This design was run with a modified .lib file in place of the original IHP SG13G2 PDK's. Gate delays, capacitances and power were changed (see the excerpt below), so these are not the results of the original IHP SG13G2. The PDK's .lef, .gds and wire RC files are unchanged.

$ cat config.mk
export PLATFORM = ihp-sg13g2
export DESIGN_NAME = apb2axi_fifo_wr_arb
export DESIGN_NICKNAME = d
export VERILOG_FILES = /design/src/rtl/apb2axi_fifo_wr_arb.sv
export SDC_FILE = /design/constraint.sdc
export NUM_CORES = 1
export LEC_CHECK = 0
export BUFFER_PORTS_ARGS = -buffer_cell sg13g2_buf_1
export CORE_ASPECT_RATIO = 1.2
export CORE_UTILIZATION = 30
export DETAILED_ROUTE_END_ITERATION = 8
export GPL_TIMING_DRIVEN = 0
export HOLD_SLACK_MARGIN = 0.08
export LIB_FILES = /design/modified/sg13g2_stdcell_typ_1p20V_25C.lib
export SETUP_SLACK_MARGIN = 0.2
export SYNTH_ARGS = -nofsm -noshare
export SYNTH_HDL_FRONTEND = slang
export SYNTH_SLANG_ARGS = --single-unit
$ cat constraint.sdc
create_clock -name wr_clk -period 3.6 [get_ports wr_clk]
set_input_delay 0.36 -clock wr_clk [delete_from_list [all_inputs] [get_ports wr_clk]]
set_output_delay 0.36 -clock wr_clk [all_outputs]
set_load 0.02 [all_outputs]
$ cat src/rtl/apb2axi_fifo_wr_arb.sv
// Round-robin, burst-locked arbiter sharing one async-FIFO write port among NUM_REQ requesters.
// Each forwarded entry carries {src_id, payload}; forwarding is combinational, arbitration state is registered.
module apb2axi_fifo_wr_arb #(
  parameter int WIDTH     = 32,
  parameter int NUM_REQ   = 4,
  parameter int MAX_BURST = 16,
  localparam int ID_W     = $clog2(NUM_REQ)
) (
  input  logic                     wr_clk,
  input  logic                     wr_resetn,
  input  logic [NUM_REQ-1:0]       req_vld,
  input  logic [NUM_REQ*WIDTH-1:0] req_data,
  input  logic [NUM_REQ-1:0]       req_last,
  output logic [NUM_REQ-1:0]       req_rdy,
  output logic                     fifo_wr_vld,
  output logic [ID_W+WIDTH-1:0]    fifo_wr_data,
  input  logic                     fifo_wr_rdy,
  output logic                     burst_err
);

  localparam int CNT_W = $clog2(MAX_BURST + 1);

  typedef enum logic {ST_ARB, ST_BURST} state_t;

  state_t            r_state;
  logic [ID_W-1:0]   r_rr_ptr;
  logic [ID_W-1:0]   r_owner;
  logic [CNT_W-1:0]  r_beat_cnt;
  logic              r_burst_err;

  logic [WIDTH-1:0]  w_lane [NUM_REQ];
  logic              w_arb_found;
  logic [ID_W-1:0]   w_arb_idx;
  logic [ID_W:0]     w_cand;
  logic              w_gnt_vld;
  logic [ID_W-1:0]   w_gnt;
  logic              w_xfer;
  logic              w_last;
  logic              w_max_hit;

  // Explicit wrap so non-power-of-2 NUM_REQ never lands on an unused ID
  function automatic logic [ID_W-1:0] next_id(input logic [ID_W-1:0] id);
    return (id == ID_W'(NUM_REQ - 1)) ? '0 : id + 1'b1;
  endfunction

  generate
    for (genvar gi = 0; gi < NUM_REQ; gi++) begin : g_lane
      assign w_lane[gi]  = req_data[gi*WIDTH +: WIDTH];
      assign req_rdy[gi] = w_gnt_vld & fifo_wr_rdy & (w_gnt == ID_W'(gi));
    end
  endgenerate

  // First valid requester at or after r_rr_ptr, modulo NUM_REQ
  always_comb begin
    w_arb_found = 1'b0;
    w_arb_idx   = '0;
    w_cand      = '0;
    for (int k = 0; k < NUM_REQ; k++) begin
      w_cand = {1'b0, r_rr_ptr} + (ID_W+1)'(k);
      if (w_cand >= (ID_W+1)'(NUM_REQ)) begin
        w_cand = w_cand - (ID_W+1)'(NUM_REQ);
      end
      if (!w_arb_found && req_vld[w_cand[ID_W-1:0]]) begin
        w_arb_found = 1'b1;
        w_arb_idx   = w_cand[ID_W-1:0];
      end
    end
  end

  // A locked owner keeps the grant even while its valid is low
  assign w_gnt_vld    = (r_state == ST_BURST) | w_arb_found;
  assign w_gnt        = (r_state == ST_BURST) ? r_owner : w_arb_idx;
  assign fifo_wr_vld  = w_gnt_vld & req_vld[w_gnt];
  assign fifo_wr_data = w_gnt_vld ? {w_gnt, w_lane[w_gnt]} : '0;
  assign w_xfer       = fifo_wr_vld & fifo_wr_rdy;
  assign w_last       = req_last[w_gnt];
  assign w_max_hit    = (r_beat_cnt == CNT_W'(MAX_BURST - 1));
  assign burst_err    = r_burst_err;

  always_ff @(posedge wr_clk or negedge wr_resetn) begin
    if (!wr_resetn) begin
      r_state     <= ST_ARB;
      r_rr_ptr    <= '0;
      r_owner     <= '0;
      r_beat_cnt  <= '0;
      r_burst_err <= 1'b0;
    end else if (w_xfer) begin
      case (r_state)
        ST_ARB: begin
          // With MAX_BURST=1 a non-last beat is already a forced release
          if (w_last || (MAX_BURST == 1)) begin
            r_rr_ptr <= next_id(w_gnt);
            if (!w_last) begin
              r_burst_err <= 1'b1;
            end
          end else begin
            r_state    <= ST_BURST;
            r_owner    <= w_gnt;
            r_beat_cnt <= CNT_W'(1);
          end
        end
        ST_BURST: begin
          if (w_last || w_max_hit) begin
            r_state    <= ST_ARB;
            r_rr_ptr   <= next_id(r_owner);
            r_beat_cnt <= '0;
            if (!w_last) begin
              r_burst_err <= 1'b1;
            end
          end else begin
            r_beat_cnt <= r_beat_cnt + 1'b1;
          end
        end
        default: r_state <= ST_ARB;
      endcase
    end
  end

endmodule

$ cat ihp-sg13g2_excerpts/config.mk
# From ihp-sg13g2/config.mk (excerpt)
# A value set with ?= is a default, which the design's own settings replace.
export DONT_USE_CELLS += \
sg13g2_lgcp_1 \
sg13g2_sighold \
sg13g2_slgcp_1 \
sg13g2_dfrbp_2
export MIN_ROUTING_LAYER    ?= Metal2
export MAX_ROUTING_LAYER    ?= Metal5
$ cat ihp-sg13g2_excerpts/tech.lef
# From ihp-sg13g2/lef/sg13g2_tech.lef (excerpt)
LAYER Metal1
  TYPE ROUTING ;
  DIRECTION HORIZONTAL ;
  PITCH 0.42 ;
  WIDTH 0.16 ;
END Metal1
LAYER Metal2
  TYPE ROUTING ;
  DIRECTION VERTICAL ;
  PITCH 0.48 ;
  WIDTH 0.20 ;
END Metal2
LAYER Metal3
  TYPE ROUTING ;
  DIRECTION HORIZONTAL ;
  PITCH 0.42 ;
  WIDTH 0.20 ;
END Metal3
LAYER Metal4
  TYPE ROUTING ;
  DIRECTION VERTICAL ;
  PITCH 0.48 ;
  WIDTH 0.20 ;
END Metal4
LAYER Metal5
  TYPE ROUTING ;
  DIRECTION HORIZONTAL ;
  PITCH 0.42 ;
  WIDTH 0.20 ;
END Metal5
# From ihp-sg13g2/lef/sg13g2_stdcell.lef (excerpt)
SITE CoreSite
  CLASS CORE ;
  SIZE 0.48 BY 3.78 ;
END CoreSite
$ cat ihp-sg13g2_excerpts/setRC.tcl
# From ihp-sg13g2/setRC.tcl (excerpt)
# Resistance in kohm and capacitance in pF, per um of wire. Final timing uses extracted values instead.
set_layer_rc -layer Metal2 -resistance 2.53519E-03 -capacitance 1.69121E-04
set_layer_rc -layer Metal3 -resistance 1.54329E-03 -capacitance 1.82832E-04
set_layer_rc -layer Metal4 -resistance 6.31424E-04 -capacitance 1.66454E-04
set_layer_rc -layer Metal5 -resistance 6.84051E-04 -capacitance 8.57431E-05
set_wire_rc -signal -resistance 2.07259E-03 -capacitance 1.73072E-04
set_wire_rc -clock -resistance 2.48603E-03 -capacitance 1.44812E-04
$ cat ihp-sg13g2_excerpts/modified/cells.lib
/* Modified .lib (not the original IHP SG13G2 values) */
/* Excerpt of the modified library that the flow read. Cells: for some kinds of gate, the type with
   the most total area after synthesis (run 1). Some cells of the worst setup path after synthesis
   (run 1) are included. Delay tables are given for some arcs of that path, cut to the rows and
   columns near its slews and loads. Where several tables fit an arc's edges, the slowest sets its
   delay; tables that set no delay on this path are left out. Further tables are examples, with
   their first few index points only. Other cells, attributes and tables are omitted. */
/* /design/modified/sg13g2_stdcell_typ_1p20V_25C.lib (modified) */
library (sg13g2_stdcell_typ_1p20V_25C) {
  delay_model : table_lookup;
  capacitive_load_unit (1,pf);
  leakage_power_unit : "1pW";
  time_unit : "1ns";
  voltage_unit : "1V";
  input_threshold_pct_fall : 50;
  input_threshold_pct_rise : 50;
  nom_voltage : 1.2;
  output_threshold_pct_fall : 50;
  output_threshold_pct_rise : 50;
  slew_lower_threshold_pct_fall : 20;
  slew_lower_threshold_pct_rise : 20;
  slew_upper_threshold_pct_fall : 80;
  slew_upper_threshold_pct_rise : 80;
  power_lut_template (POWER_7x7ds1) {
    variable_1 : input_transition_time;
    variable_2 : total_output_net_capacitance;
  }
  lu_table_template (TIMING_DELAY_7x7ds1) {
    variable_1 : input_net_transition;
    variable_2 : total_output_net_capacitance;
  }
  power_lut_template (passive_POWER_7x1ds1) {
    variable_1 : input_transition_time;
  }
  cell (sg13g2_a21oi_2) {
    area : 14.5152;
    pin (Y) {
      direction : "output";
      function : "!((A1*A2)+B1)";
      timing () {
        related_pin : "A2";
        timing_sense : negative_unate;
        timing_type : combinational;
        cell_fall (TIMING_DELAY_7x7ds1) {
          index_1 ("0.0186, 0.0966, 0.174");
          index_2 ("0.001, 0.0468, 0.078");
          values ( \
            "0.0460194, 0.155855, 0.228333", \
            "0.0776316, 0.198103, 0.271156", \
            "0.0978994, 0.234565, 0.310642" \
          );
        }
      }
    }
    pin (A1) {
      direction : "input";
      capacitance : 0.00662687;
    }
    pin (A2) {
      direction : "input";
      capacitance : 0.00693152;
    }
    pin (B1) {
      direction : "input";
      capacitance : 0.00642973;
    }
  }
  cell (sg13g2_a221oi_1) {
    area : 14.5152;
    pin (Y) {
      direction : "output";
      function : "!((A1*A2)+(B1*B2)+C1)";
      timing () {
        related_pin : "A2";
        timing_sense : negative_unate;
        timing_type : combinational;
        when : "(A1 * B1 * !B2 * !C1)";
        cell_rise (TIMING_DELAY_7x7ds1) {
          index_1 ("0.0186, 0.0966");
          index_2 ("0.001, 0.0234, 0.039");
          values ( \
            "0.134042, 0.359655, 0.514725", \
            "0.168243, 0.395277, 0.550581" \
          );
        }
      }
    }
    pin (A1) {
      direction : "input";
      capacitance : 0.00338187;
    }
    pin (A2) {
      direction : "input";
      capacitance : 0.00342282;
    }
    pin (B1) {
      direction : "input";
      capacitance : 0.00333396;
    }
    pin (B2) {
      direction : "input";
      capacitance : 0.00344347;
    }
    pin (C1) {
      direction : "input";
      capacitance : 0.00325573;
    }
  }
  cell (sg13g2_a22oi_1) {
    area : 10.8486;
    cell_leakage_power : 179.136;
    pin (Y) {
      direction : "output";
      function : "!((A1*A2)+(B1*B2))";
      internal_power () {
        related_pin : "B2";
        rise_power (POWER_7x7ds1) {
          index_1 ("0.0186, 0.0966");
          index_2 ("0.001, 0.0234");
          values ( \
            "0.00149299, 0.00163397", \
            "0.00134021, 0.00150351" \
          );
        }
      }
    }
    pin (A1) {
      direction : "input";
      capacitance : 0.00353812;
    }
    pin (A2) {
      direction : "input";
      capacitance : 0.00352909;
    }
    pin (B1) {
      direction : "input";
      capacitance : 0.00346317;
    }
    pin (B2) {
      direction : "input";
      capacitance : 0.00343754;
    }
  }
  cell (sg13g2_and2_1) {
    area : 9.072;
    cell_leakage_power : 136.234;
    pin (X) {
      direction : "output";
      function : "(A*B)";
      timing () {
        related_pin : "A";
        timing_sense : positive_unate;
        timing_type : combinational;
        cell_rise (TIMING_DELAY_7x7ds1) {
          index_1 ("0.0186, 0.0966, 0.174");
          index_2 ("0.001, 0.0234, 0.039");
          values ( \
            "0.103424, 0.210728, 0.278905", \
            "0.15364, 0.262462, 0.33052", \
            "0.186593, 0.296704, 0.365115" \
          );
        }
      }
    }
    pin (A) {
      direction : "input";
      capacitance : 0.00261884;
    }
    pin (B) {
      direction : "input";
      capacitance : 0.0026122;
    }
  }
  cell (sg13g2_buf_16) {
    area : 45.36;
    cell_leakage_power : 2549.12;
    pin (X) {
      direction : "output";
      function : "A";
      timing () {
        related_pin : "A";
        timing_sense : positive_unate;
        timing_type : combinational;
        cell_rise (TIMING_DELAY_7x7ds1) {
          index_1 ("0.0186, 0.0966");
          index_2 ("0.001, 0.3744");
          values ( \
            "0.077238, 0.17932", \
            "0.129182, 0.232911" \
          );
        }
      }
    }
    pin (A) {
      direction : "input";
      capacitance : 0.0242109;
    }
  }
  cell (sg13g2_buf_8) {
    area : 23.5872;
    pin (X) {
      direction : "output";
      function : "A";
      timing () {
        related_pin : "A";
        timing_sense : positive_unate;
        timing_type : combinational;
        cell_rise (TIMING_DELAY_7x7ds1) {
          index_1 ("0.0966, 0.174");
          index_2 ("0.001, 0.1872");
          values ( \
            "0.129276, 0.231419", \
            "0.163221, 0.268073" \
          );
        }
      }
    }
    pin (A) {
      direction : "input";
      capacitance : 0.0121634;
    }
  }
  cell (sg13g2_dfrbpq_1) {
    area : 48.9888;
    cell_leakage_power : 796.405;
    pin (Q) {
      direction : "output";
      function : "IQ";
      timing () {
        related_pin : "CLK";
        timing_sense : non_unate;
        timing_type : rising_edge;
        cell_rise (TIMING_DELAY_7x7ds1) {
          index_1 ("0.0186, 0.0966");
          index_2 ("0.001, 0.0234");
          values ( \
            "0.196953, 0.279161", \
            "0.244293, 0.327225" \
          );
        }
      }
    }
    pin (CLK) {
      direction : "input";
      capacitance : 0.00332362;
      internal_power () {
        rise_power (passive_POWER_7x1ds1) {
          index_1 ("0.0186, 0.0966, 0.174");
          values ( \
            "0.00927931, 0.00895482, 0.008977" \
          );
        }
      }
    }
    pin (D) {
      direction : "input";
      capacitance : 0.00170354;
    }
    pin (RESET_B) {
      direction : "input";
      capacitance : 0.00610399;
    }
    ff (IQ,IQN) {
      clear : "RESET_B'";
      clocked_on : "CLK";
      next_state : "D";
    }
  }
  cell (sg13g2_inv_1) {
    area : 5.4432;
    cell_leakage_power : 124.746;
    pin (Y) {
      direction : "output";
      function : "!(A)";
      timing () {
        related_pin : "A";
        timing_sense : negative_unate;
        timing_type : combinational;
        cell_fall (TIMING_DELAY_7x7ds1) {
          index_1 ("0.0186, 0.0966");
          index_2 ("0.001, 0.0234, 0.039");
          values ( \
            "0.0258489, 0.0937927, 0.13859", \
            "0.0515895, 0.153205, 0.202127" \
          );
        }
      }
    }
    pin (A) {
      direction : "input";
      capacitance : 0.00398576;
    }
  }
  cell (sg13g2_mux2_1) {
    area : 18.144;
    cell_leakage_power : 263.583;
    pin (X) {
      direction : "output";
      function : "(!S*A0)+(S*A1)";
      timing () {
        related_pin : "A1";
        timing_sense : positive_unate;
        timing_type : combinational;
        cell_rise (TIMING_DELAY_7x7ds1) {
          index_1 ("0.3294, 0.6408");
          index_2 ("0.001, 0.0234");
          values ( \
            "0.232215, 0.352262", \
            "0.295071, 0.431455" \
          );
        }
      }
      timing () {
        related_pin : "S";
        timing_sense : negative_unate;
        timing_type : combinational;
        when : "(A0 * !A1)";
        cell_fall (TIMING_DELAY_7x7ds1) {
          index_1 ("0.0186, 0.0966");
          index_2 ("0.001, 0.0234");
          values ( \
            "0.20098, 0.296792", \
            "0.249388, 0.345096" \
          );
        }
      }
      internal_power () {
        related_pin : "S";
        rise_power (POWER_7x7ds1) {
          index_1 ("0.0186, 0.0966, 0.174");
          index_2 ("0.001, 0.0234");
          values ( \
            "0.00608144, 0.00633644", \
            "0.00602024, 0.00626231", \
            "0.00599933, 0.00619397" \
          );
        }
      }
    }
    pin (A0) {
      direction : "input";
      capacitance : 0.00336447;
    }
    pin (A1) {
      direction : "input";
      capacitance : 0.00349038;
    }
    pin (S) {
      direction : "input";
      capacitance : 0.00611088;
    }
  }
  cell (sg13g2_nand2b_1) {
    area : 9.072;
    cell_leakage_power : 172.348;
    pin (Y) {
      direction : "output";
      function : "!(!A_N*B)";
      timing () {
        related_pin : "A_N";
        timing_sense : positive_unate;
        timing_type : combinational;
        cell_rise (TIMING_DELAY_7x7ds1) {
          index_1 ("0.0186, 0.0966");
          index_2 ("0.001, 0.0234, 0.039");
          values ( \
            "0.0802184, 0.181047, 0.248069", \
            "0.131579, 0.233287, 0.300597" \
          );
        }
      }
    }
    pin (A_N) {
      direction : "input";
      capacitance : 0.00255609;
    }
    pin (B) {
      direction : "input";
      capacitance : 0.00344892;
    }
  }
  cell (sg13g2_nor3_1) {
    area : 9.072;
    cell_leakage_power : 91.2807;
    pin (Y) {
      direction : "output";
      function : "!(A+B+C)";
      timing () {
        related_pin : "A";
        timing_sense : negative_unate;
        timing_type : combinational;
        cell_rise (TIMING_DELAY_7x7ds1) {
          index_1 ("0.0186, 0.0966");
          index_2 ("0.001, 0.0234, 0.039");
          values ( \
            "0.0767666, 0.275602, 0.412142", \
            "0.10234, 0.302984, 0.439952" \
          );
        }
      }
    }
    pin (A) {
      direction : "input";
      capacitance : 0.0027701;
    }
    pin (B) {
      direction : "input";
      capacitance : 0.00278048;
    }
    pin (C) {
      direction : "input";
      capacitance : 0.00266686;
    }
  }
  cell (sg13g2_o21ai_1) {
    area : 9.072;
    cell_leakage_power : 160.833;
    pin (Y) {
      direction : "output";
      function : "!((A1+A2)*B1)";
      timing () {
        related_pin : "A1";
        timing_sense : negative_unate;
        timing_type : combinational;
        cell_rise (TIMING_DELAY_7x7ds1) {
          index_1 ("0.0186, 0.0966, 0.174");
          index_2 ("0.001, 0.0234");
          values ( \
            "0.0715204, 0.239281", \
            "0.102023, 0.273954", \
            "0.121856, 0.303629" \
          );
        }
      }
    }
    pin (A1) {
      direction : "input";
      capacitance : 0.00414701;
    }
    pin (A2) {
      direction : "input";
      capacitance : 0.00410894;
    }
    pin (B1) {
      direction : "input";
      capacitance : 0.00394784;
    }
  }
  cell (sg13g2_or3_1) {
    area : 12.7008;
    cell_leakage_power : 175.569;
    pin (X) {
      direction : "output";
      function : "(A+B+C)";
      timing () {
        related_pin : "A";
        timing_sense : positive_unate;
        timing_type : combinational;
        cell_rise (TIMING_DELAY_7x7ds1) {
          index_1 ("0.0186, 0.0966");
          index_2 ("0.001, 0.0234");
          values ( \
            "0.0626197, 0.128231", \
            "0.102279, 0.168273" \
          );
        }
      }
    }
    pin (A) {
      direction : "input";
      capacitance : 0.00282771;
    }
    pin (B) {
      direction : "input";
      capacitance : 0.00275512;
    }
    pin (C) {
      direction : "input";
      capacitance : 0.00261936;
    }
  }
  cell (sg13g2_xnor2_1) {
    area : 14.5152;
    cell_leakage_power : 331.104;
    pin (Y) {
      direction : "output";
      function : "!(A^B)";
      timing () {
        related_pin : "A";
        timing_sense : non_unate;
        timing_type : combinational;
        cell_rise (TIMING_DELAY_7x7ds1) {
          index_1 ("0.0186, 0.0966, 0.174");
          index_2 ("0.001, 0.0234");
          values ( \
            "0.0647314, 0.221834", \
            "0.097506, 0.260114", \
            "0.117866, 0.293177" \
          );
        }
      }
    }
    pin (A) {
      direction : "input";
      capacitance : 0.00556557;
    }
    pin (B) {
      direction : "input";
      capacitance : 0.00503743;
    }
  }
}
# results with the modified .lib
# == Word level (Yosys, flattened, before mapping) ==
# Index checks and enable logic that the tools add are counted.
# word_totals
output_inout_bits,40
latchBits,0
input_bits,139
word_cells,100
n_memories,0
mem_bits_rw,0
reg_bits,11
mem_bits_ro,0
# op_classes
div_mod_pow,0
bitwise,11
n_eq_ne,9
n_reduce_logical,12
mux,43
n_shift,0
order_cmp,10
addsub,10
n_mul,0
# ops
operator,n
$bmux 32 s2,1
$mux 32,2
$mux 34,1
$mux 2,13
$lt 2x3->1 const B,5
$mux 1,15
$bmux 1 s2,6
$ge 3x3->1 const B,4
$mux 5,2
$pmux 5 s2,1
$sub 2x1->2 const B,4
$and 1x1->1,7
$add 2x2->3 const B,2
$eq 2x2->1 const B,3
$ne 2x2->1 const B,3
$reduce_and 3->1,2
$add 5x1->5 const B,1
$eq 5x4->1 const B,1
$add 2x1->2 const B,2
$pmux 2 s2,1
$reduce_and 4->1,1
$add 2x1->3 const B,1
$ge 2x3->1 const B,1
$logic_and 1x1->1,3
10 further kinds,13

# == Logic depth before layout (Yosys ltp) ==
# Gate-level depths: netlist (run 1).
# logic_depth
ltp_word,20
mapped_depth,10
mapped_depth_nobuf,7

# == Worst setup path before layout (run 1) ==
# Ideal clock, no wire load.
# synth_timing
kind,input -> output
start,input port req_vld[3]
end,output port fifo_wr_data[10]
arrival_time_ns,2.001
path_buffers,3
setup_slack_ns,1.239
path_stages,9
required_ns,3.240
cell_sequence,a21oi_2 a221oi_1 mux2_1 buf_8 buf_16 buf_16 mux2_1 a22oi_1 inv_1
# synth_via
elab_chain_len,18
word_cells_on_any_way,29
cone_classes,21 x mux; 2 x bitwise; 6 x reduce/logical
# synth_lines
item,line_no,text
"start, declared",11,"input logic [NUM_REQ-1:0] req_vld,"
$bmux 1 s2,63,if (!w_arb_found && req_vld[w_cand[ID_W-1:0]]) begin
$mux 1 (implied by the code),63,
$mux 1,63,
$logic_not 1->1,63,
$logic_and 1x1->1,63,
$mux 1,63,
$logic_not 1->1,63,
$logic_and 1x1->1,63,
$mux 1,63,
$logic_not 1->1,63,
$logic_and 1x1->1,63,
$mux 2,63,
$mux 2,72,assign w_gnt = (r_state == ST_BURST) ? r_owner : w_arb_idx;
$not 2->3 (implied by the code),74,"assign fifo_wr_data = w_gnt_vld ? {w_gnt, w_lane[w_gnt]} : '0;"
$bmux 32 s2,74,
$mux 32 (implied by the code) (2 in a row),74,
$mux 34 (*),74,
"end, declared",16,"output logic [ID_W+WIDTH-1:0] fifo_wr_data,"
# Mark *: on every way between the ends. The rest lies on a longest branch, timed or not. The select of a mux whose other input is x is not followed.

# == Worst setup path after layout (run 1) ==
# layout_timing
start,register r_rr_ptr[1]
end,output port fifo_wr_data[13]
# layout_via
elab_chain_len,20
word_cells_on_any_way,44
cone_classes,7 x add/sub; 4 x order compare; 25 x mux; 2 x bitwise; 6 x reduce/logical
# layout_lines
item,line_no,text
"start, declared",26,logic [ID_W-1:0] r_rr_ptr;
"start signal, assigned",92,r_rr_ptr <= next_id(w_gnt);
"start signal, assigned",105,r_rr_ptr <= next_id(r_owner);
"parallel branches: the longest is 19 deep, another holds $add 2x1->3",-,
$mux 34 (*),74,
# Mark *: on every way between the ends. The select of a mux whose other input is x is not followed.

# == Use of the excerpt's cells after synthesis (run 1) ==
# synth_cells_by_type
cell,n,total_area_um2
mux2_1,67,1215.6
dfrbpq_1,11,538.9
a22oi_1,33,358.0
inv_1,38,206.8
buf_16,3,136.1
buf_8,5,117.9
nor3_1,8,72.6
nand2b_1,7,63.5
o21ai_1,6,54.4
a221oi_1,2,29.0
and2_1,3,27.2
a21oi_2,1,14.5
xnor2_1,1,14.5
or3_1,1,12.7
types not in the excerpt (17),49,571.5
total,235,3433.4

# == Cell delays on the worst setup path before layout (run 1) ==
# Ideal clock, no wire load.
# synth_launch
kind,input -> output
port_arrival_ns,0.3600
# synth_path_arcs
cell,arc,edge_in_out,in_slew_ns,load_pF,cell_delay_ns,t_out_ns
a21oi_2,A2 to Y,rise to fall,0.0000,0.0034,0.0440,0.4040
a221oi_1,A2 to Y,fall to rise,0.0556,0.0244,0.3869,0.7910
mux2_1,A1 to X,rise to rise,0.4167,0.0124,0.3131,1.1040
buf_8,A to X,rise to rise,0.1147,0.0741,0.1776,1.2816
buf_16,A to X,rise to rise,0.0732,0.0986,0.1405,1.4221
buf_16,A to X,rise to rise,0.0556,0.0666,0.1199,1.5421
mux2_1,S to X,rise to fall,0.0441,0.0033,0.2266,1.7687
a22oi_1,B1 to Y,fall to rise,0.0517,0.0041,0.0998,1.8686
inv_1,A to Y,rise to fall,0.0886,0.0200,0.1322,2.0008
# synth_path_end
arrival_time_ns,2.0008
required_ns,3.2400
setup_slack_ns,1.2392

# results with the modified .lib
==> summary.txt, run 1 <==
Logic synthesis
  – Post-Syn Instances: about 240
  – Yosys warning total: 1
  – Cell variety after synth: 31
  – Synth Area per Inst: roughly 15 µm²
  – Synthesized cell area: approximately 0.0034 mm²
  – #FFs+latches synth: 11
  – Syn nets: between 300 and 400
  – Seq/Total Area, Yosys: 0.1570

Floorplanning
  – # rows: 30
  – Die Area: just over 0.02 mm²
  – Io pins: around 180
  – Core area: 0.01100 mm²
  – Tap Cells: 0
  – Die Height: ~150 µm
  – Chip Width: about 130 µm
  – Initial Utilization: 0.3124

STA
  – Worst slew pin tran: between 0.3 and 0.4 ns
  – Tcrit/Tclk final: 0.8894
  – Setup tns final: 0 ns
  – Worst slew margin: 0.8430
  – Hold Vio Cnt, Final: 0
  – Final Max Slew Viols: 0
  – Period minus WS final: around 3.2 ns
  – Max-fanout violation count: 0
  – Final setup fails: 0
  – Worst Hold Slack: slightly below 0.4 ns
  – Worst Skew: roughly 0.0067 ns
  – RSZ-0062 raised after global routing: false
  – Fmax: around 0.31 GHz

Worst setup path
  – CP max-delay cell: dfrbpq_1
  – Req. time, crit path: ~3.2 ns
  – Max stage delay on crit path: between 0.3 and 0.4 ns
  – CP Max Fanout: 8
  – Critical Path Sink Type: output port
  – WP data arrival: about 2.8 ns
  – WS Path Type: flop to output port
  – CP Launch Type: flop
  – Critical Path, Cell by Cell: nand2b_1 > a21oi_1 > a221oi_1 > mux2_1 > buf_8 > buf_16 > buf_4 > buf_16 > buf_2 > mux2_1 > a22oi_1 > inv_1 > buf_1
  – Buf/Inv on CP: 7
  – Delay-heaviest family, CP: buffers and inverters

Drt
  – Drt drc: 0
  – Total number of vias: about 2.3k
  – Wire per inst: between 20 and 30 µm
  – Vias per cell: between 5 and 6
  – Routed Antenna Nets: 0
  – WL final: between 10000 and 15000 µm
  – Initial DRT Pass Iterations: 4
  – Drt first-iter violations: between 150 and 200

GRT
  – Largest net degree at the start of global routing: 9
  – Number of global-route vias before repair: 2375
  – Initial antenna violation count: 0
  – Total track usage: 0.07765
  – First-pass GRT wire length: around 18000 µm
  – Total gr overflow: 0

Power
  – Power density cells: roughly 340 mW/mm²
  – Lkg Pwr: approximately 650 nW
  – Max VDD drop: about 2.5 mV
  – Pwr Total: between 1.5 and 2 mW

Place
  – HPWL after detailed placement: 10730 µm
  – Routability Congestion: about 0.53
  – Number of instances in the placed design: about 430
  – Port buffer count: about 180

Final layout
  – Share of cells above drive strength 1: 0.05991
  – Leading cell types in the layout, fill and taps excluded: buf_1 (196), mux2_1 (67), inv_1 (38)
  – Core Util, Final: 0.4467
  – Fin nets: about 570
  – Layout Cells excl Fill: around 430
  – Commonest non-fill, non-tap cell in the layout: buf_1
  – Ant. Diodes: 0
  – Fill count: around 690
  – Area grow syn2layout: 43.00%

Clocking
  – Insertion delay to the later sink of the worst-skew pair: between 0.2 and 0.3 ns
  – CTS tree: done
  – Clock-pin slew on the worst setup and hold paths: 0.07 ns
  – Sinks on Clock Net: 11
  – CTS Buf Count: 3
  – Clock root buffer: buf_4
  – Post-CTS Hold Fix Bufs: 0
  – Clk buf depth: 2
  – H-tree lvl count: 1

Run
  – Max cap viols: 0

Min path
  – Min-Delay Path Class: flop to flop

Status
  – Status: finished clean
-- final timing paths --
path                               start                to  slack, ns  cells after the start
setup / recovery             r_rr_ptr[1]  fifo_wr_data[13]       0.40                     13
hold / removal             r_beat_cnt[4]     r_beat_cnt[4]       0.39                      1
setup reg to reg             r_rr_ptr[1]       r_rr_ptr[0]       1.20                     11
hold reg to reg            r_beat_cnt[4]     r_beat_cnt[4]       0.39                      1
max in group asynchronous      wr_resetn     r_beat_cnt[0]       2.68                      2
min in group asynchronous      wr_resetn     r_beat_cnt[4]       0.42                      1
-- flip-flops by register name, summed over array words and instances, names as in the netlist --
| signal | cells |
|---|---|
| r_rr_ptr | 2 |
| r_owner | 2 |
| r_state | 1 |
| burst_err | 1 |
| r_beat_cnt | 5 |
-- metal layers --
metal   wire (µm)  track usage
Metal5          0            0
Metal4        231     0.002056
Metal3       5654       0.1215
Metal2       6106       0.1955
-- cell families (layout without fill, tap and decap cells) --
group           count (synthesis)  after routing  synth area share
simple gates                   43             43            0.1115
compound gates                 52             52            0.1635
mux                            73             73            0.3995
buf+inv                        54            253            0.1601
xor+xnor                        2              2          0.008455
flops                          11             11            0.1570
-- synthesized netlist by cell type --
| cell type | count | area (µm²) |
|---|---|---|
| inv_1 | 38 | 206.8 |
| buf_4 | 4 | 58.06 |
| nand2b_1 | 7 | 63.50 |
| buf_1 | 3 | 21.77 |
| mux2_1 | 67 | 1216 |
| a21oi_1 | 6 | 54.43 |
| xnor2_1 | 1 | 14.52 |
| a22oi_1 | 33 | 358.0 |
| nor2b_1 | 3 | 27.22 |
| dfrbpq_1 | 11 | 538.9 |
| nor2_1 | 8 | 58.06 |
| mux4_1 | 2 | 76.20 |
| nand4_1 | 1 | 10.89 |
| nor2_2 | 1 | 10.89 |
| nor2b_2 | 1 | 12.70 |
| a221oi_1 | 2 | 29.03 |
| mux2_2 | 4 | 79.83 |
| nor3_1 | 8 | 72.58 |
| a21oi_2 | 1 | 14.52 |
| or2_1 | 1 | 9.072 |
| a21o_1 | 4 | 50.80 |
| and2_1 | 3 | 27.22 |
| o21ai_1 | 6 | 54.43 |
| buf_16 | 3 | 136.1 |
| or3_1 | 1 | 12.70 |
| nand2_1 | 4 | 29.03 |
| nand3_1 | 4 | 36.29 |
| buf_2 | 1 | 9.072 |
| xor2_1 | 1 | 14.52 |
| buf_8 | 5 | 117.9 |
| nand3b_1 | 1 | 12.70 |
-- power breakdown --
| part | switching [mW] | total (mW) | internal [mW] |
|---|---|---|---|
| registers | 0.0423 | 0.230 | 0.187 |
| clock network | 0.0337 | 0.0594 | 0.0252 |
| logic | 0.855 | 1.40 | 0.543 |
| total | 0.931 | 1.69 | 0.756 |
-- area by class of cell --
type                            count  area [µm²]  area share
Inverter                           38       206.8     0.04211
Sequential cell                    11       538.9      0.1097
Buffer                             16       342.9     0.06982
Clock buffer                        4       52.62     0.01071
Timing Repair Buffer              195        1424      0.2900
Multi-Input combinational cell    170        2346      0.4777
-- stage by stage --
step	instance area (µm²)	setup WS, ns
after floorplan	3435	1.239
after global placement	4727	0.6643
after detailed placement	4843	-0.2950
after CTS	4906	0.2811
after global routing	4912	0.1991
final	4912	0.3982
-- what timing repair did --
item / CTS / global route
gates resized for setup: 2 / 1
endpoints found under the setup margin: 27 / 5
setup buffers: 1 / 0
pin swaps: 1 / 0
endpoints found under the hold margin: 0 / 0
(Power assumes the default switching activity.)
==> inputs of run 2 (changes only) <==
--- a/config.mk
+++ b/config.mk
@@ -12,6 +12,7 @@
 export GPL_TIMING_DRIVEN = 0
 export HOLD_SLACK_MARGIN = 0.08
 export LIB_FILES = /design/modified/sg13g2_stdcell_typ_1p20V_25C.lib
+export PLACE_DENSITY = 0.71
 export SETUP_SLACK_MARGIN = 0.2
 export SYNTH_ARGS = -nofsm -noshare
 export SYNTH_HDL_FRONTEND = slang
# results with the modified .lib
==> run 2 against run 1 <==
  * Maximum frequency grew 2.9%
  * Sequential cell count is the same
  * Non-clock buffer count is the same
  * Largest power group unchanged
  * Core utilization is essentially flat
  * Clock-buffer cell count is the same
  * Sequential power is essentially flat
  * Critical path depth shrank 1
  * Largest cell class unchanged
  * Final cell count is the same
==> summary.txt, run 2 (same netlist as run 1, synthesis figures left out) <==
Status
  – Status: finished clean

STA
  – Final setup fails: 0
  – Worst slew pin tran: about 0.38 ns
  – Period minus WS final: 3.112 ns
  – Max-fanout violation count: 0
  – Worst slew margin: 0.8498
  – RSZ-0062 raised after global routing: false
  – Final Max Slew Viols: 0
  – Fmax: 0.3213 GHz
  – Worst Skew: 0.002892 ns
  – Setup ws final: between 0.4 and 0.5 ns
  – Hold Vio Cnt, Final: 0
  – Tcrit/Tclk final: 0.8646
  – Setup tns final: 0 ns

Run
  – Max cap viols: 0

Clocking
  – H-tree lvl count: 1
  – Clk buf depth: 2
  – Clock-pin slew on the worst setup and hold paths: 0.07 ns
  – Insertion delay to the later sink of the worst-skew pair: ~0.26 ns
  – Clock root buffer: buf_4
  – CTS Buf Count: 3
  – Sinks on Clock Net: 11
  – CTS tree: done

Place
  – HPWL after detailed placement: 10650 µm
  – Routability Congestion: 0.5443
  – Port buffer count: roughly 180
  – Worst slack, placed: approximately 0.25 ns

Final layout
  – Area grow syn2layout: 42.84%
  – Ant. Diodes: 0
  – Leading cell types in the layout, fill and taps excluded: buf_1 (196), mux2_1 (67), inv_1 (38)
  – Max FFs per register: 5
  – Top reg by flops: r_beat_cnt
  – Fin nets: roughly 570
  – Share of cells above drive strength 1: 0.05991
  – Biggest regs: r_beat_cnt x5, r_owner x2, r_rr_ptr x2
  – Core Util, Final: 0.4462
  – Commonest non-fill, non-tap cell in the layout: buf_1

GRT
  – Initial antenna violation count: 0
  – Total gr overflow: 0
  – First-pass GRT wire length: around 17000 µm
  – Total track usage: 0.07670
  – Number of global-route vias before repair: ~2.4k
  – Largest net degree at the start of global routing: 9

Worst setup path
  – Req. time, crit path: roughly 3.2 ns
  – Critical Path Sink Type: output port
  – CP Launch Type: flop
  – Max stage delay on crit path: roughly 0.35 ns
  – CP Max Fanout: 8
  – Delay-heaviest family, CP: buffers and inverters
  – Critical Path, Cell by Cell: nand2b_1 > a21oi_1 > a221oi_1 > mux2_1 > buf_8 > buf_16 > buf_16 > buf_1 > mux2_1 > a22oi_1 > inv_1 > buf_1
  – CP max-delay cell: mux2_1
  – WP data arrival: around 2.8 ns
  – Buf/Inv on CP: 6
  – WS Path Type: flop to output port

Power
  – Lkg Pwr: between 600 and 700 nW
  – Max VDD drop: roughly 1.7 mV
  – Power density cells: ~340 mW/mm²
  – Pwr Total: about 1.7 mW

Drt
  – Routed wl Metal3: about 5000 µm
  – Drt first-iter violations: between 100 and 150
  – Vias per cell: around 5.4
  – Routed Antenna Nets: 0
  – Wire per inst: between 20 and 30 µm
  – Wire length on Metal2: 6772 µm
  – Drt drc: 0
  – Initial DRT Pass Iterations: 4
  – DR top layer: Metal4
  – DR WL Metal4: approximately 130 µm
  – Total number of vias: 2333
  – WL final: around 12000 µm

Floorplanning
  – # rows: 30
  – Die Area: 0.02019 mm²
  – Tap Cells: 0
  – Io pins: 179
  – Die Height: roughly 150 µm
  – Core area: roughly 0.011 mm²
  – Chip Width: approximately 130 µm
  – Initial Utilization: 0.3124

Min path
  – Min-Delay Path Class: flop to flop
run 2: cell types whose count changed in the layout (fill, tap and decap cells not counted):
cell   previous run  this run
buf_2             3         4
buf_4             8         7
run 2: final cells by class:
type	instances	area [µm²]
fill	696	6089
multi-input combinational	170	2346
timing repair buffer	195	1419
sequential	11	538.9
buffer	16	342.9
inverter	38	206.8
clock buffer	4	52.62
run 2: final timing paths:
path	start	endpoint	slack [ns]	depth (start not counted)
worst max register to register	r_rr_ptr[1]	r_owner[0]	1.21	8
min in group asynchronous	wr_resetn	r_beat_cnt[3]	0.45	1
worst max-delay path	r_rr_ptr[1]	fifo_wr_data[7]	0.49	12
worst min register to register	burst_err	burst_err	0.39	2
max in group asynchronous	wr_resetn	r_owner[1]	2.66	2
worst min-delay path	burst_err	burst_err	0.39	2
run 2: timing repair:
item                                    4_1_cts  5_1_grt
endpoints found under the hold margin         0        0
endpoints found under the setup margin        9       21
hold buffers                                  0        0
setup buffers                                 1        0
resized for setup                             1        1
pin swaps                                     0        0
gates cloned                                  0        0
run 2: routing by layer:
layer	up-vias	track usage
Metal1	1250	-
Metal2	1048	0.2063
Metal3	35	0.1115
Metal4	0	0
Metal5	-	0
run 2: worst reg2reg max path, stage delays in order, from the launching register on:
cell      delay, ns
dfrbpq_1       0.34
nand2b_1       0.18
a21oi_1        0.09
a221oi_1       0.18
buf_1          0.27
mux2_2         0.32
a22oi_1        0.28
and2_1         0.30
mux2_2         0.29
run 2: stage by stage:
step	hold slack [ns]	cells	instance area [µm²]
after global routing	0.3990	434	4906
after CTS	0.3882	434	4904
after global placement	0.3604	413	4727
after detailed placement	0.3647	429	4843
after floorplan	0.3493	235	3435
final	0.3882	434	4906
run 2: power by group:
part	switching [mW]	internal (mW)	total (mW)
registers	0.0449	0.188	0.232
clock network	0.0313	0.0251	0.0570
logic	0.858	0.541	1.40
==> inputs of run 3 (changes only) <==
--- a/config.mk
+++ b/config.mk
@@ -6,7 +6,6 @@
 export NUM_CORES = 1
 export LEC_CHECK = 0
 export BUFFER_PORTS_ARGS = -buffer_cell sg13g2_buf_1
-export CORE_ASPECT_RATIO = 1.2
 export CORE_UTILIZATION = 30
 export DETAILED_ROUTE_END_ITERATION = 8
 export GPL_TIMING_DRIVEN = 0
# results with the modified .lib
==> run 3 against run 2 <==
  * Routed wire length barely moved
  * Via count rose by 1.6%
  * Worst setup slack got worse by 0.036 ns
  * Sequential cell count did not move
  * Final cell count did not move
  * Sequential share of layout area barely moved
  * Clock skew fell by 0.0026 ns
  * Sequential power barely moved
  * Design area rose by 0.18%
==> summary.txt, run 3 (same netlist as run 1, synthesis figures left out) <==
Status
  – Status: finished clean

Min path
  – Min-Delay Path Class: flop to flop
  – Hold path startpoint: burst_err
  – WHS Endpoint: burst_err
  – Hold path depth: 2

Power
  – Max VDD drop: 2.530 mV
  – Pwr Total: roughly 1.7 mW
  – Power density cells: ~340 mW/mm²
  – Lkg Pwr: between 600 and 700 nW

Final layout
  – Max FFs per register: 5
  – Biggest regs: r_beat_cnt x5, r_owner x2, r_rr_ptr x2
  – Fin nets: between 500 and 600
  – Fin area: 0.004915 mm²
  – Area grow syn2layout: 43.11%
  – Commonest non-fill, non-tap cell in the layout: buf_1
  – Top reg by flops: r_beat_cnt
  – Share of cells above drive strength 1: 0.06452
  – Ant. Diodes: 0
  – Leading cell types in the layout, fill and taps excluded: buf_1 (195), mux2_1 (67), inv_1 (38)

Drt
  – Vias per cell: 5.461
  – Wire per inst: 27.36 µm
  – Total number of vias: around 2.4k
  – WL final: 11870 µm
  – Drt first-iter violations: 141
  – Routed Antenna Nets: 0
  – Initial DRT Pass Iterations: 4
  – Drt drc: 0

STA
  – Final setup fails: 0
  – Max-fanout violation count: 0
  – Period minus WS final: around 3.1 ns
  – Final Max Slew Viols: 0
  – RSZ-0062 raised after global routing: false
  – Worst slew margin: 0.8341
  – Worst Skew: between 0.0003 and 0.0004 ns
  – Hold Vio Cnt, Final: 0
  – Worst slew pin tran: roughly 0.42 ns
  – Tcrit/Tclk final: 0.8745
  – Setup ws final: approximately 0.45 ns
  – Fmax: about 0.32 GHz

Floorplanning
  – Initial Utilization: 0.3158
  – Chip Width: about 140 µm
  – Die Area: 0.02016 mm²
  – Core area: 0.01088 mm²
  – Die Height: 142 µm
  – Tap Cells: 0
  – Io pins: about 180
  – # rows: 27

GRT
  – First-pass GRT wire length: ~17000 µm
  – Metal2 Use GR: 0.1922
  – Global routing usage on Metal4: 0
  – Largest net degree at the start of global routing: 9
  – Number of global-route vias before repair: about 2.5k
  – Initial antenna violation count: 0
  – GR peak layer: Metal2
  – GR Util Metal3: 0.1135
  – Total track usage: 0.07420
  – Total gr overflow: 0

Clocking
  – Clk buf depth: 2
  – Clock root buffer: buf_4
  – Clock-pin slew on the worst setup and hold paths: 0.06 ns
  – Insertion delay to the later sink of the worst-skew pair: around 0.25 ns
  – CTS Buf Count: 3
  – Sinks on Clock Net: 11
  – H-tree lvl count: 1
  – CTS tree: done

Place
  – Placed Area: 0.004843 mm²
  – Worst slack, placed: -0.3815 ns
  – Routability Congestion: around 0.58
  – HPWL after detailed placement: approximately 11000 µm
  – Port buffer count: between 150 and 200

Worst setup path
  – WS Path Type: flop to output port
  – WP data arrival: 2.79 ns
  – Worst setup path start: r_rr_ptr[1]
  – CP Max Fanout: 8
  – Critical Path Sink Type: output port
  – Worst R2R Path Depth: 8
  – CP Launch Type: flop
  – R2r setup slk: ~1.3 ns
  – RR Endpoint: r_owner[0]
  – Reg2reg start: r_rr_ptr[1]
  – Req. time, crit path: 3.24 ns

Run
  – Max cap viols: 0
run 3: cell count changes in the layout (fill, tap and decap cells not counted):
cell,change
dfrbpq_2,+1
buf_4,+1
dfrbpq_1,-1
buf_1,-1
run 3: area by class of cell:
cell class | count | area [µm²]
Fill cell | 707 | 5960
Multi-Input combinational cell | 170 | 2346
Timing Repair Buffer | 195 | 1426
Sequential cell | 11 | 540.7
Buffer | 16 | 342.9
Inverter | 38 | 206.8
Clock buffer | 4 | 52.62
run 3: worst max-delay path: stages, from the launching register on:
cell and delay [ns]:
dfrbpq_2 0.30, nand2b_1 0.16, a21oi_1 0.10, a221oi_1 0.17, mux2_1 0.26, buf_8 0.18
buf_16 0.12, buf_4 0.22, buf_16 0.16, buf_2 0.22, mux2_1 0.30, a22oi_1 0.11
inv_1 0.07, buf_1 0.18
run 3: how the worst max path moves through the flow:
| stage | to | slack [ns] | cells past startpoint |
|---|---|---|---|
| after floorplan | fifo_wr_data[10] | 1.24 | 9 |
| after global placement | fifo_wr_data[11] | 0.73 | 11 |
| after detailed placement | fifo_wr_data[9] | -0.38 | 13 |
| after CTS | fifo_wr_data[9] | 0.24 | 13 |
| after global routing | fifo_wr_data[9] | 0.23 | 13 |
| final | fifo_wr_data[9] | 0.45 | 13 |
run 3: routing by layer:
layer,part of all wire,wire length (µm),vias up
Metal1,-,-,1247
Metal5,0,0,-
Metal3,0.44,5194,47
Metal2,0.54,6385,1076
Metal4,0.025,294,0
run 3: timing repair:
item                                    4_1_cts  5_1_grt
endpoints found under the setup margin       26       14
gates cloned                                  0        0
setup buffers                                 1        0
hold buffers                                  0        0
resized for setup                             3        2
endpoints found under the hold margin         0        0
run 3: through the flow:
step / util / setup TNS, ns / std cells / hold WS (ns)
2_1_floorplan: - / 0 / 235 / 0.3493
3_3_place_gp: 0.4346 / 0 / 413 / 0.3627
3_5_place_dp: 0.4453 / -5.035 / 429 / 0.3620
4_1_cts: 0.4513 / 0 / 434 / 0.3852
5_1_grt: 0.4520 / 0 / 434 / 0.4112
6_report: 0.4520 / 0 / 434 / 0.3819
run 3: where the power goes:
group | switching, mW | internal (mW) | total (mW)
logic | 0.850 | 0.544 | 1.39
registers | 0.0403 | 0.188 | 0.229
clock network | 0.0296 | 0.0251 | 0.0553
total | 0.920 | 0.758 | 1.68
